**config.mk**
```make
export PLATFORM = ihp-sg13g2
export DESIGN_NAME = param_universal_shift_reg
export DESIGN_NICKNAME = d
export VERILOG_FILES = /design/src/rtl/param_universal_shift_reg.sv
export SDC_FILE = /design/constraint.sdc
export NUM_CORES = 1
export LEC_CHECK = 0
export ABC_AREA = 1
export BUFFER_PORTS_ARGS = -buffer_cell sg13g2_buf_2
export CAP_MARGIN = 30
export CORE_MARGIN = 35
export CORE_UTILIZATION = 52
export CTS_BUF_LIST = sg13g2_buf_4 sg13g2_buf_8
export CTS_CLUSTER_DIAMETER = 100
export DETAILED_ROUTE_END_ITERATION = 10
export GPL_ROUTABILITY_DRIVEN = 1
export GPL_TIMING_DRIVEN = 0
export HOLD_SLACK_MARGIN = 0.03
export PLACE_DENSITY = 0.79
export SLEW_MARGIN = 20
export SYNTH_ARGS = -nofsm -noshare
export SYNTH_HDL_FRONTEND = slang
export SYNTH_SLANG_ARGS = --single-unit
```
**constraint.sdc**
```tcl
create_clock -name clk -period 1 [get_ports clk]
set_input_delay 0.15 -clock clk [delete_from_list [all_inputs] [get_ports clk]]
set_output_delay 0.15 -clock clk [all_outputs]
set_load 0.005 [all_outputs]
```
**src/rtl/param_universal_shift_reg.sv**
```systemverilog
// -----------------------------------------------------------------------------
// param_universal_shift_reg
//
// Parametrised universal shift register. It supports hold, logical shift
// left/right, rotate left/right, arithmetic shift right and parallel load.
//
// It has two operating styles:
//   - Free-running: while idle, the selected mode step is applied every clock.
//   - Counted: a start/busy/done handshake applies `shamt` steps of a shift
//     mode, one step per clock.
//
// Ports
//   clk           in   rising-edge clock
//   reset         in   synchronous, active-high reset (control and data)
//   mode          in   operation select:
//                        000 hold, 001 SRL, 010 SLL, 011 load,
//                        100 ROR,  101 ROL, 110 SRA, 111 hold
//   shift_in_r    in   serial bit entering the MSB on SRL
//   shift_in_l    in   serial bit entering the LSB on SLL
//   data_in       in   parallel load value
//   start         in   begin a counted operation (sampled only in IDLE)
//   shamt         in   step count for a counted operation
//   data_out      out  register contents
//   serial_out_r  out  data_out[0]
//   serial_out_l  out  data_out[WIDTH-1]
//   busy          out  high while a counted operation is running
//   done          out  one-cycle pulse when a counted operation completes
// -----------------------------------------------------------------------------
module param_universal_shift_reg #(
    parameter int WIDTH   = 16,
    parameter int SHAMT_W = 5
) (
    input  logic               clk,
    input  logic               reset,
    input  logic [2:0]         mode,
    input  logic               shift_in_r,
    input  logic               shift_in_l,
    input  logic [WIDTH-1:0]   data_in,
    input  logic               start,
    input  logic [SHAMT_W-1:0] shamt,
    output logic [WIDTH-1:0]   data_out,
    output logic               serial_out_r,
    output logic               serial_out_l,
    output logic               busy,
    output logic               done
);

    localparam logic [2:0] MODE_HOLD = 3'b000;
    localparam logic [2:0] MODE_SRL  = 3'b001;
    localparam logic [2:0] MODE_SLL  = 3'b010;
    localparam logic [2:0] MODE_LOAD = 3'b011;
    localparam logic [2:0] MODE_ROR  = 3'b100;
    localparam logic [2:0] MODE_ROL  = 3'b101;
    localparam logic [2:0] MODE_SRA  = 3'b110;

    localparam logic [SHAMT_W-1:0] CNT_ONE = SHAMT_W'(1);

    typedef enum logic [1:0] {
        S_IDLE = 2'd0,
        S_RUN  = 2'd1,
        S_DONE = 2'd2
    } state_t;

    state_t             state_q, state_d;
    logic [WIDTH-1:0]   data_q,  data_d;
    logic [2:0]         mode_q,  mode_d;
    logic [SHAMT_W-1:0] count_q, count_d;

    // One step of the selected operation applied to the current contents.
    function automatic logic [WIDTH-1:0] step_fn(
        input logic [2:0]       m,
        input logic [WIDTH-1:0] q,
        input logic             sir,
        input logic             sil,
        input logic [WIDTH-1:0] din
    );
        logic [WIDTH-1:0] r;
        case (m)
            MODE_SRL:  r = {sir, q[WIDTH-1:1]};
            MODE_SLL:  r = {q[WIDTH-2:0], sil};
            MODE_LOAD: r = din;
            MODE_ROR:  r = {q[0], q[WIDTH-1:1]};
            MODE_ROL:  r = {q[WIDTH-2:0], q[WIDTH-1]};
            MODE_SRA:  r = {q[WIDTH-1], q[WIDTH-1:1]};
            default:   r = q;
        endcase
        return r;
    endfunction

    // Only true shift/rotate modes may be run as a counted operation.
    // Hold, load and the reserved code complete immediately.
    function automatic logic is_shift_mode(input logic [2:0] m);
        return (m == MODE_SRL) || (m == MODE_SLL) || (m == MODE_ROR) ||
               (m == MODE_ROL) || (m == MODE_SRA);
    endfunction

    always_comb begin
        state_d = state_q;
        data_d  = data_q;
        mode_d  = mode_q;
        count_d = count_q;

        case (state_q)
            S_IDLE: begin
                if (start) begin
                    // The start edge itself never modifies the data.
                    if (is_shift_mode(mode) && (shamt != '0)) begin
                        mode_d  = mode;
                        count_d = shamt;
                        state_d = S_RUN;
                    end else begin
                        state_d = S_DONE;
                    end
                end else begin
                    data_d = step_fn(mode, data_q, shift_in_r, shift_in_l, data_in);
                end
            end
            S_RUN: begin
                // Serial inputs are taken live. Load cannot be latched, so
                // data_in is irrelevant here.
                data_d  = step_fn(mode_q, data_q, shift_in_r, shift_in_l, data_q);
                count_d = count_q - CNT_ONE;
                if (count_q == CNT_ONE) begin
                    state_d = S_DONE;
                end
            end
            S_DONE: begin
                state_d = S_IDLE;
            end
            default: begin
                state_d = S_IDLE;
            end
        endcase
    end

    always_ff @(posedge clk) begin
        if (reset) begin
            state_q <= S_IDLE;
            data_q  <= '0;
            mode_q  <= MODE_HOLD;
            count_q <= '0;
        end else begin
            state_q <= state_d;
            data_q  <= data_d;
            mode_q  <= mode_d;
            count_q <= count_d;
        end
    end

    assign data_out     = data_q;
    assign serial_out_r = data_q[0];
    assign serial_out_l = data_q[WIDTH-1];
    assign busy         = (state_q == S_RUN);
    assign done         = (state_q == S_DONE);

endmodule
```
==> Word level (Yosys, flattened, before mapping) <==
Cells that the tools add are included.
{ "totals": {"inputBits": 29, "out_inout_bits": 20, "reg_bits": 26, "elab_cells": 54} }
{ "op_classes": {"n_reduce_logical": 13, "n_mux": 11, "add_sub_neg": 1, "eq_ne": 24} }
{ "ops": {"columns": ["cell", "count"], "rows": [
  ["$pmux 16 s6", 1],
  ["$pmux 16 s5", 1],
  ["$pmux 16 s2", 1],
  ["$eq 3x3->1 const B", 6],
  ["$mux 16", 1],
  ["$mux 5", 2],
  ["$ne 2x2->1 const B", 5],
  ["$pmux 5 s2", 1],
  ["$eq 3x2->1 const B", 3],
  ["$ne 7x6->1 const B", 1],
  ["$eq 3x1->1 const B", 2],
  ["$mux 2", 3],
  ["$ne 6x1->1 const B", 1],
  ["$ne 6x5->1 const B", 1],
  ["$reduce_and 3->1", 2],
  ["$reduce_and 6->1", 1],
  ["$eq 5x1->1 const B", 1],
  ["$ne 5x1->1 const B", 1],
  ["$reduce_bool 5->1", 1],
  ["$sub 5x1->5 const B", 1],
  ["$logic_or 1x1->1", 4],
  ["$pmux 2 s2", 1],
  ["$reduce_and 4->1", 1],
  ["$eq 2x1->1 const B", 1],
  ["other kinds (6)", 6]
]} }

==> Depth between registers and ports, before layout <==
Gate-level depths: netlist of the first run.
{ "depth": {"word_depth": 9, "ltp_mapped": 10, "depth_no_buf": 9} }

==> Worst setup path before layout of the first run <==
OpenSTA, ideal clock, no wires.
{ "synth_path": {"path_type": "reg-to-reg", "from": "register state_q[0]", "to": "register data_q[0], in the netlist data_out[0]", "synth_period_minus_slack_ns": 0.934, "path_buffers": 1, "t_required_ns": 0.873, "setup_slack_ns": 0.066, "stages_incl_launch_ff": 9, "arrival_time_ns": 0.807, "setup_time_ns": 0.127, "cell_sequence": "dfrbpq_1 > nor2_2 > inv_2 > nor2_2 > nand3_1 > nor2b_2 > buf_8 > nand2b_1 > a21oi_1"} }
{ "synth_via": {"elab_chain_cells": 3, "word_cells_on_any_way": 8, "classes_between": "4 x eq/ne; 1 x mux; 3 x reduce/logical"} }
{ "synth_lines": {"columns": ["element", "line_no", "text"], "rows": [
  ["from (decl)", "64", "state_t state_q, state_d;"],
  ["from (signal assigned)", "143", "state_q <= state_d;"],
  ["$eq 2x1->1 or $logic_not 2->1 (tied branches)", "103", "case (state_q)"],
  ["$ne 6x1->1 (no line), or another cell as far along", null, null],
  ["$reduce_and 4->1 (no line)", null, null],
  ["to (signal assigned)", "144", "data_q <= data_d;"],
  ["to (decl)", "65", "logic [WIDTH-1:0] data_q, data_d;"]
]} }
Parallel ways exist; a longest one is shown, timed or not.
A chain may end at the register's enable or synchronous reset.

==> Worst setup path in the final report of the first run <==
{ "layout_path": {"from": "register mode_q[0]", "to": "register data_q[0], in the netlist data_out[0]"} }
{ "layout_via": {"elab_chain_cells": 3, "word_cells_on_any_way": 9, "classes_between": "6 x eq/ne; 2 x mux; 1 x reduce/logical"} }
{ "layout_lines": {"columns": ["element", "line_no", "text"], "rows": [
  ["from (decl)", "66", "logic [2:0] mode_q, mode_d;"],
  ["from (signal assigned)", "145", "mode_q <= mode_d;"],
  ["$eq 3x3->1, or another cell as far along", "78", "case (m)"],
  ["$pmux 16 s5 or $ne 6x1->1 (tied branches)", null, null],
  ["$pmux 16 s2 or $reduce_and 4->1 (tied branches)", null, null]
]} }
Parallel ways exist; a longest one is shown, timed or not.

==> impl_metrics.yaml, run 1 <==
finish:
  area_delta_synth_final_pct: 40.2
  finish.utilization_pct: 76.1
  n_antenna_cell: 0
  fin_cells: 448
  drive_gt1_share_pct: 32.8
  final_nets: 477
  nFillCells: 311
critical_path:
  required_ps: 1070
  critical_path_class: "register to register"
  cp_cell_sequence: "buf_1 > nand2_2 > nand3_1 > nand2_2 > nor2b_2 > buf_8 > buf_1 > nand3_1 > a21oi_2"
  start_kind: "register"
  cp_slowest_stage_delay_ps: 210
  crit_family: "simple AND/OR/NAND/NOR gates"
  crit_fanout: 4
  critPathSlowestCell: "dfrbpq_2"
  cp-end-kind: "register"
  cp_num_buf_inv: 3
  critPathArrivalTime_ps: 1260
timing:
  drv_fanout: 0
  period_needed_ps: 1180
  tightestPinTransition_ps: 216
  tns_ps: -2360
  max_freq_mhz: 846
  skew_ps: 1.09
  final-setup-viol-count: 16
  slew_violations: 0
  maxSlewHeadroom_pct: 91.4
  rsz0062_at_grt: "yes"
  layout_setup_ws_ps: -183
  finalHoldViolCount: 0
  finalCritPeriodShare_pct: 118
global_routing:
  use_metal3_pct: 9.16
  gr-usage-metal4_pct: 0.110
  metal2_usage_pct: 15.6
  grt_pass1_vias: 2478
  grt_overflow: 0
  grt_pass1_wl_mm: 17.1
  antenna_found_initial: 0
  track_usage_pct: 6.03
  grt_start_max_net_pins: 9
  top_usage_layer: "Metal2"
yosys:
  synth_cell_types: 29
  yosysTopAreaCellShare_pct: 32.9
  ys.flop_type: "dfrbpq_1"
  synth_area_leader_cell: "dfrbpq_1"
  synthTopCellsByArea: "dfrbpq_1 33%, nand2_1 11%, a21oi_1 10%"
  netlist_instances: 325
  yosys_warnings: 1
  ys_seq_area_share_pct: 32.9
  ys_seq_elements: 26
  syn_avg_cell_area_sq_um: 11.9
  syn_area_sq_um: 3880
floorplan:
  rows: 22
  die_h_um: 156
  coreArea_sq_um: 7150
  start_util_pct: 54.3
  dieWidth_um: 156
  tap_cells: 0
  io_pins: 49
  die_area_sq_um: 24400
run_status:
  status: "finished with violations"
  violations: "negative setup slack"
routing:
  drt-vias-per-instance: 6.32
  vias: 2830
  dr.pass1.iters: 5
  route.detailed.wl_per_inst_um: 27.9
  wirelength_mm: 12.5
  ant_nets: 0
  drtIter0Drc: 247
  route.detailed.drc: 0
clock_network:
  cts-root-buf: "buf_4"
  cts_tree: "done"
  clock_latency_ps: 200
  cts-htree-levels: 2
  cts_buffer_depth: 2
  cts.sinks: 26
  cts_made_buffers: 5
  path_clk_slew_ps: 50
placed_design:
  routabilityCongestion: 0.534
  dpl.cell_count: 413
  pre_cts_slack_ps: -411
  dp_hpwl_mm: 7.85
  port_buffers: 48
pwr:
  p_total_uw: 3380
  p_leak_uw: 0.153
  powerDensity_nw_per_um2: 622
  ir_drop_uv: 6490
flow_run:
  maxCapViolations: 0
min_path:
  hold_class: "primary input to register"
## synthesized netlist by cell type (all sizes together) (2+ instances only)
cell	instances
nor3	5
nand3	18
nand2b	7
inv	31
o21ai	31
xnor2	3
nor2	51
buf	17
nand2	66
nor2b	4
a21oi	45
nand4	2
dfrbpq	26
a22oi	14
## metrics by stage
step	instance area, sq um	hold WS [ps]
floorplan	4060	206
global placement	4490	314
detailed placement	4600	317
CTS	5120	109
global route	5440	104
finish	5440	119
## kinds of logic (layout without fill, tap and decap cells)
family / Yosys count / in the layout / synth area share [%]
and+or+nand+nor: 156 / 156 / 33.2
AOI/OAI and AO/OA: 90 / 90 / 21.8
buffers and inverters: 48 / 146 / 10.4
DFF: 26 / 26 / 32.9
xor gates and xnor gates: 4 / 4 / 1.50
other: 1 / 26 / 0.187
## state kept, by name (all words and copies together), names as in the netlist
register  count
count_q       5
state_q       2
mode_q        3
data_out     16
## repair_timing
| item | CTS | global route |
|---|---|---|
| pin swaps | 31 | 19 |
| setup buffers | 13 | 16 |
| endpoints found under the setup margin | 23 | 27 |
| gates resized for setup | 58 | 33 |
| hold buffers | 0 | 0 |
| gates cloned | 0 | 0 |
## layout make-up
type                       count  area (sq um)  area share (%)
inverter                      31           214            3.94
tie                           26           189            3.47
clock buffer                   5          72.6            1.33
multi-input combinational    250          2310            42.5
timing repair buffer          92          1080            19.9
clock inverter                 2          10.9           0.200
buffer                        16           274            5.04
sequential                    26          1280            23.6
## placed cells by master (no fill, tap or decap)
cell type  synthesis  layout
nand3_1           18      18
buf_1              8      28
nor3_2             3       3
buf_4              3       6
xnor2_1            3       3
nand3b_1           1       1
buf_16             0       6
buf_8              3      14
nand2b_2           0       1
nand2_1           59      50
inv_1             24      24
nand2_2            7      16
inv_4              0       2
nor2b_2            1       1
a22oi_1           14      14
xor2_1             1       1
nand4_1            2       2
and2_1             1       1
nor4_1             1       1
dfrbpq_2           0       5
nor3_1             2       2
buf_2              3      59
o21ai_1           31      31
nor2_1            44      32
nor2_2             7      19
nand2b_1           7       6
tiehi              1      26
inv_2              5       5
dfrbpq_1          26      21
inv_8              2       2
a21oi_1           44      37
nor2b_1            3       3
a21oi_2            1       8
## per-layer routing
layer | wire (um) | vias to the layer above
Metal4 | 1330 | 0
Metal5 | 0 | -
Metal2 | 6110 | 1290
Metal3 | 5050 | 232
Metal1 | - | 1308
## path summary, 6_finish.rpt
kind                           startpoint                        to  slack [ps]  cells past startpoint
setup / recovery   mode_q[0]$_SDFFE_PP0P_  data_out[0]$_SDFFE_PP0P_        -180                      9
hold reg to reg   count_q[2]$_SDFFE_PP0P_   count_q[2]$_SDFFE_PP0P_         330                      2
hold / removal                      reset    mode_q[2]$_SDFFE_PP0P_         120                      2
setup reg to reg   mode_q[0]$_SDFFE_PP0P_  data_out[0]$_SDFFE_PP0P_        -180                      9
## report_power, final
group	switching (uW)	internal, uW
registers	133	1580
clock network	243	192
logic	624	607
total	999	2380
No activity file was read; power rests on OpenSTA's default activity.
==> run 2: changes to the inputs <==
- CORE_MARGIN: 35 -> default
==> run 2 against run 1 <==
Net effect:
- the run still ends with negative setup slack unresolved
- final cell count is 1.1% higher
- non-clock buffer count is 5 higher
- hold slack worse by 16 ps
- critical endpoint is now data_out[4]$_SDFFE_PP0P_
- final area is 0.83% higher
- critical path type unchanged
- global-route usage is 4.4 points higher
- wire length is 11% lower
- largest cell class unchanged
- sequential share of layout area is 0.20 points lower
- combinational power hardly changed
==> impl_metrics.yaml, run 2 (synthesis gave the netlist of run 1 again) <==
routing:
  metal2Wirelength_mm: 5.54
  drt-vias-per-instance: 5.87
  metal4WireLength_um: 956
  route.metal3.wl_mm: 4.56
  ant_nets: 0
  route.detailed.wl_per_inst_um: 24.4
  vias: 2661
  dr.pass1.iters: 4
  route.detailed.drc: 0
  drtIter0Drc: 238
  wirelength_mm: 11.1
critical_path:
  required_ps: 1070
  crit_fanout: 3
  start_kind: "register"
  critical_path_class: "register to register"
  cp_slowest_stage_delay_ps: 220
  cpMostUsedCell: "buf_2"
  crit_family: "simple AND/OR/NAND/NOR gates"
  cp-end-kind: "register"
  cp_num_buf_inv: 4
  critPathArrivalTime_ps: 1260
  cp_cell_sequence: "buf_2 > buf_2 > nand2_2 > nand3_1 > nand2_2 > nor2b_2 > buf_8 > buf_2 > o21ai_1 > nor2_1"
  critPathSlowestCell: "dfrbpq_2"
placed_design:
  port_buffers: 48
  routabilityCongestion: 0.490
  placed_area_sq_um: 4600
  dp_hpwl_mm: 7.00
floorplan:
  io_pins: 49
  tap_cells: 0
  dieWidth_um: 121
  coreArea_sq_um: 7150
  die_area_sq_um: 14700
  rows: 22
  start_util_pct: 54.3
  die_h_um: 121
clock_network:
  holdBufCountCts: 0
  cts_buffer_depth: 2
  clock_latency_ps: 210
  cts-root-buf: "buf_4"
  path_clk_slew_ps: 60
  cts_made_buffers: 5
  cts-htree-levels: 2
  cts.sinks: 26
  cts_tree: "done"
finish:
  largest_register_ffs: 16
  layout_commonest_cell: "buf_2"
  finalInstanceArea_sq_um: 5480
  drive_gt1_share_pct: 34.2
  area_delta_synth_final_pct: 41.4
  n_antenna_cell: 0
  final_cell_mix: "67 x buf_2, 46 x nand2_1, 41 x a21oi_1"
  final_nets: 482
timing:
  drv_fanout: 0
  rsz0062_at_grt: "yes"
  finalHoldViolCount: 0
  tightestPinTransition_ps: 199
  skew_ps: 9.33
  final-setup-viol-count: 16
  layout_setup_ws_ps: -185
  finalCritPeriodShare_pct: 118
  whs_ps: 103
  period_needed_ps: 1180
  maxSlewHeadroom_pct: 92.1
  max_freq_mhz: 844
  slew_violations: 0
global_routing:
  grt_pass1_vias: 2706
  grt_overflow: 0
  grt_pass1_wl_mm: 17.2
  antenna_found_initial: 0
  track_usage_pct: 10.5
  grt_start_max_net_pins: 9
pwr:
  powerDensity_nw_per_um2: 618
  ir_drop_uv: 6920
  p_leak_uw: 0.147
flow_run:
  maxCapViolations: 0
min_path:
  hold_class: "primary input to register"
run_status:
  violations: "negative setup slack"
  status: "finished with violations"
run 2: cell count changes in the layout (fill, tap and decap cells not counted), moves of 2 or more:
cell and change:
buf_1 -3, nand2_2 +4, buf_2 +8, a21oi_2 -4
a21oi_1 +4, buf_4 +2, nand2_1 -4, buf_8 -3
run 2: report_power, final:
part           internal, uW  switching, uW  total [uW]
combinational           631            602        1230
sequential             1580            133        1720
clock                   192            251         443
total                  2410            985        3390
run 2: layout make-up:
| cell class | instances | area [sq um] |
|---|---|---|
| clock inverters | 2 | 10.9 |
| fillers | 328 | 1660 |
| clock buffers | 5 | 72.6 |
| tie cells | 26 | 189 |
| multi-input cells | 250 | 2300 |
| repair buffers | 96 | 1130 |
| flip-flops and latches | 26 | 1280 |
| inverters | 31 | 214 |
| plain buffers | 17 | 283 |
run 2: timing repair:
action                     in CTS  in global routing
gates cloned                    0                  0
setup endpoints to repair      23                 26
pin swaps                      28                 17
setup buffers                  29                  7
resized for setup              74                 21
run 2: final timing paths:
kind                                                  to  slack [ps]                     from  depth (start not counted)
worst max-delay path            data_out[4]$_SDFFE_PP0P_        -180   mode_q[1]$_SDFFE_PP0P_                         10
worst min-delay path              mode_q[2]$_SDFFE_PP0P_         100                    reset                          2
worst max register to register  data_out[4]$_SDFFE_PP0P_        -180   mode_q[1]$_SDFFE_PP0P_                         10
worst min register to register   count_q[2]$_SDFFE_PP0P_         340  count_q[2]$_SDFFE_PP0P_                          2
run 2: routing by layer:
| metal | up-vias | track usage [%] | share of wire, % |
|---|---|---|---|
| Metal1 | 1321 | - | - |
| Metal4 | 0 | 1.26 | 8.6 |
| Metal3 | 152 | 15.1 | 41 |
| Metal5 | - | 0 | 0 |
| Metal2 | 1188 | 27.0 | 50 |
run 2: through the flow:
stage               utilization [%]  setup slack (ps)  cells  power [uW]  TNS [ps]
floorplan                         -              66.2    350        2250         0
global placement               62.9              -118    398        2510     -2000
detailed placement             64.4              -416    413        2560     -5860
CTS                            74.6             -92.1    448        3270      -929
global route                   76.7              -278    453        3550     -3820
finish                         76.7              -185    453        3390     -2330
==> run 3: changes to the inputs <==
- PLACE_DENSITY: 0.79 -> 0.86
==> run 3 against run 2 <==
Net effect:
- the run still ends with negative setup slack unresolved
- critical path depth up 1
- non-clock buffer count up 10
- register-to-register slack worse by 30 ps
- sequential share of layout area down 1.1 points
- power up 4.5%
- global-route usage down 0.71 points
- clock skew down 3.2 ps
- via count up 11%
==> impl_metrics.yaml, run 3 (synthesis gave the netlist of run 1 again) <==
timing:
  finalHoldViolCount: 0
  maxSlewHeadroom_pct: 91.0
  drv_fanout: 0
  finalCritPeriodShare_pct: 122
  slew_violations: 0
  period_needed_ps: 1220
  max_freq_mhz: 822
  skew_ps: 6.09
  tightestPinTransition_ps: 226
  rsz0062_at_grt: "yes"
  layout_setup_ws_ps: -217
  final-setup-viol-count: 16
global_routing:
  antenna_found_initial: 0
  top_usage_layer: "Metal2"
  track_usage_pct: 9.75
  grt_start_max_net_pins: 9
  use_metal3_pct: 14.0
  grt_pass1_wl_mm: 16.1
  grt_overflow: 0
  gr-usage-metal4_pct: 1.81
  metal2_usage_pct: 24.6
  grt_pass1_vias: 2600
flow_run:
  maxCapViolations: 0
placed_design:
  port_buffers: 48
  dp_hpwl_mm: 7.01
  routabilityCongestion: 0.491
  placed_area_sq_um: 4600
clock_network:
  cts_made_buffers: 5
  path_clk_slew_ps: 50
  holdBufCountCts: 0
  cts-root-buf: "buf_4"
  cts.sinks: 26
  cts-htree-levels: 2
  cts_tree: "done"
  cts_buffer_depth: 2
  clock_latency_ps: 200
critical_path:
  start_kind: "register"
  required_ps: 1080
  cp-end-kind: "register"
  crit_fanout: 4
  critPathArrivalTime_ps: 1300
  critical_path_class: "register to register"
routing:
  route.detailed.wl_per_inst_um: 27.4
  ant_nets: 0
  drt-vias-per-instance: 6.38
  vias: 2956
  wirelength_mm: 12.7
  drtIter0Drc: 269
  route.detailed.drc: 0
  dr.pass1.iters: 4
finish:
  drive_gt1_share_pct: 36.9
  layout_commonest_cell: "buf_2"
  n_antenna_cell: 0
  final_nets: 492
  nFillCells: 260
  final_cell_mix: "61 x buf_2, 45 x nand2_1, 36 x buf_1"
  area_delta_synth_final_pct: 48.7
  largest_register_ffs: 16
  finalInstanceArea_sq_um: 5770
run_status:
  status: "finished with violations"
  violations: "negative setup slack"
pwr:
  powerDensity_nw_per_um2: 614
  ir_drop_uv: 13200
  p_leak_uw: 0.146
  p_total_uw: 3540
floorplan:
  coreArea_sq_um: 7150
  die_area_sq_um: 14700
  tap_cells: 0
  io_pins: 49
  dieWidth_um: 121
  die_h_um: 121
  rows: 22
  start_util_pct: 54.3
min_path:
  hold_class: "primary input to register"
run 3: changes by cell type in the layout (fill, tap and decap cells not counted), sizes merged:
cell and delta:
buf +10
run 3: stage by stage:
step           instances  setup TNS, ps  setup slack [ps]  utilization (%)  hold WS [ps]
2_1_floorplan        350              0              66.2                -           206
3_3_place_gp         398          -1750              -105             62.9           313
3_5_place_dp         413          -5630              -405             64.4           320
4_1_cts              447           -894             -83.4             72.2           109
5_1_grt              463          -3430              -249             80.7          93.9
6_report             463          -2170              -217             80.7           106
run 3: critical path, stage by stage (launching register included):
cell and delay [ps]:
dfrbpq_2 210, inv_2 40, nand3_1 120, nand2_2 80, buf_8 90, buf_16 70
buf_1 100, a21oi_1 70, o21ai_1 70, nand2_1 100, nor2_1 80, nor2_1 50
run 3: path summary, 6_finish.rpt:
| path | to | slack (ps) | depth (start not counted) | from |
|---|---|---|---|---|
| min | mode_q[2]$_SDFFE_PP0P_ | 110 | 2 | reset |
| min reg2reg | count_q[2]$_SDFFE_PP0P_ | 330 | 2 | count_q[2]$_SDFFE_PP0P_ |
| max reg2reg | data_out[3]$_SDFFE_PP0P_ | -220 | 11 | mode_q[2]$_SDFFE_PP0P_ |
| max | data_out[3]$_SDFFE_PP0P_ | -220 | 11 | mode_q[2]$_SDFFE_PP0P_ |
run 3: layout make-up:
| class | instances | area, sq um | area share (%) |
|---|---|---|---|
| clock inverters | 2 | 10.9 | 0.189 |
| clock buffers | 5 | 72.6 | 1.26 |
| multi-input cells | 250 | 2370 | 41.2 |
| repair buffers | 109 | 1320 | 22.9 |
| inverters | 31 | 230 | 4.00 |
| plain buffers | 14 | 287 | 4.97 |
| tie cells | 26 | 189 | 3.27 |
| flip-flops and latches | 26 | 1280 | 22.3 |
run 3: layer usage:
| metal | routed length [um] | vias to the layer above |
|---|---|---|
| Metal1 | - | 1345 |
| Metal2 | 5770 | 1320 |
| Metal3 | 4920 | 281 |
| Metal4 | 1910 | 10 |
| Metal5 | 84 | - |
run 3: power by group:
| part | internal, uW | switching, uW |
|---|---|---|
| sequential | 1580 | 140 |
| combinational | 705 | 674 |
| clock | 192 | 248 |
run 3: repair_timing:
item                       in CTS  in global routing
setup buffers                  35                 23
gates resized for setup        51                 75
setup endpoints to repair      23                 26
pin swaps                      37                 35
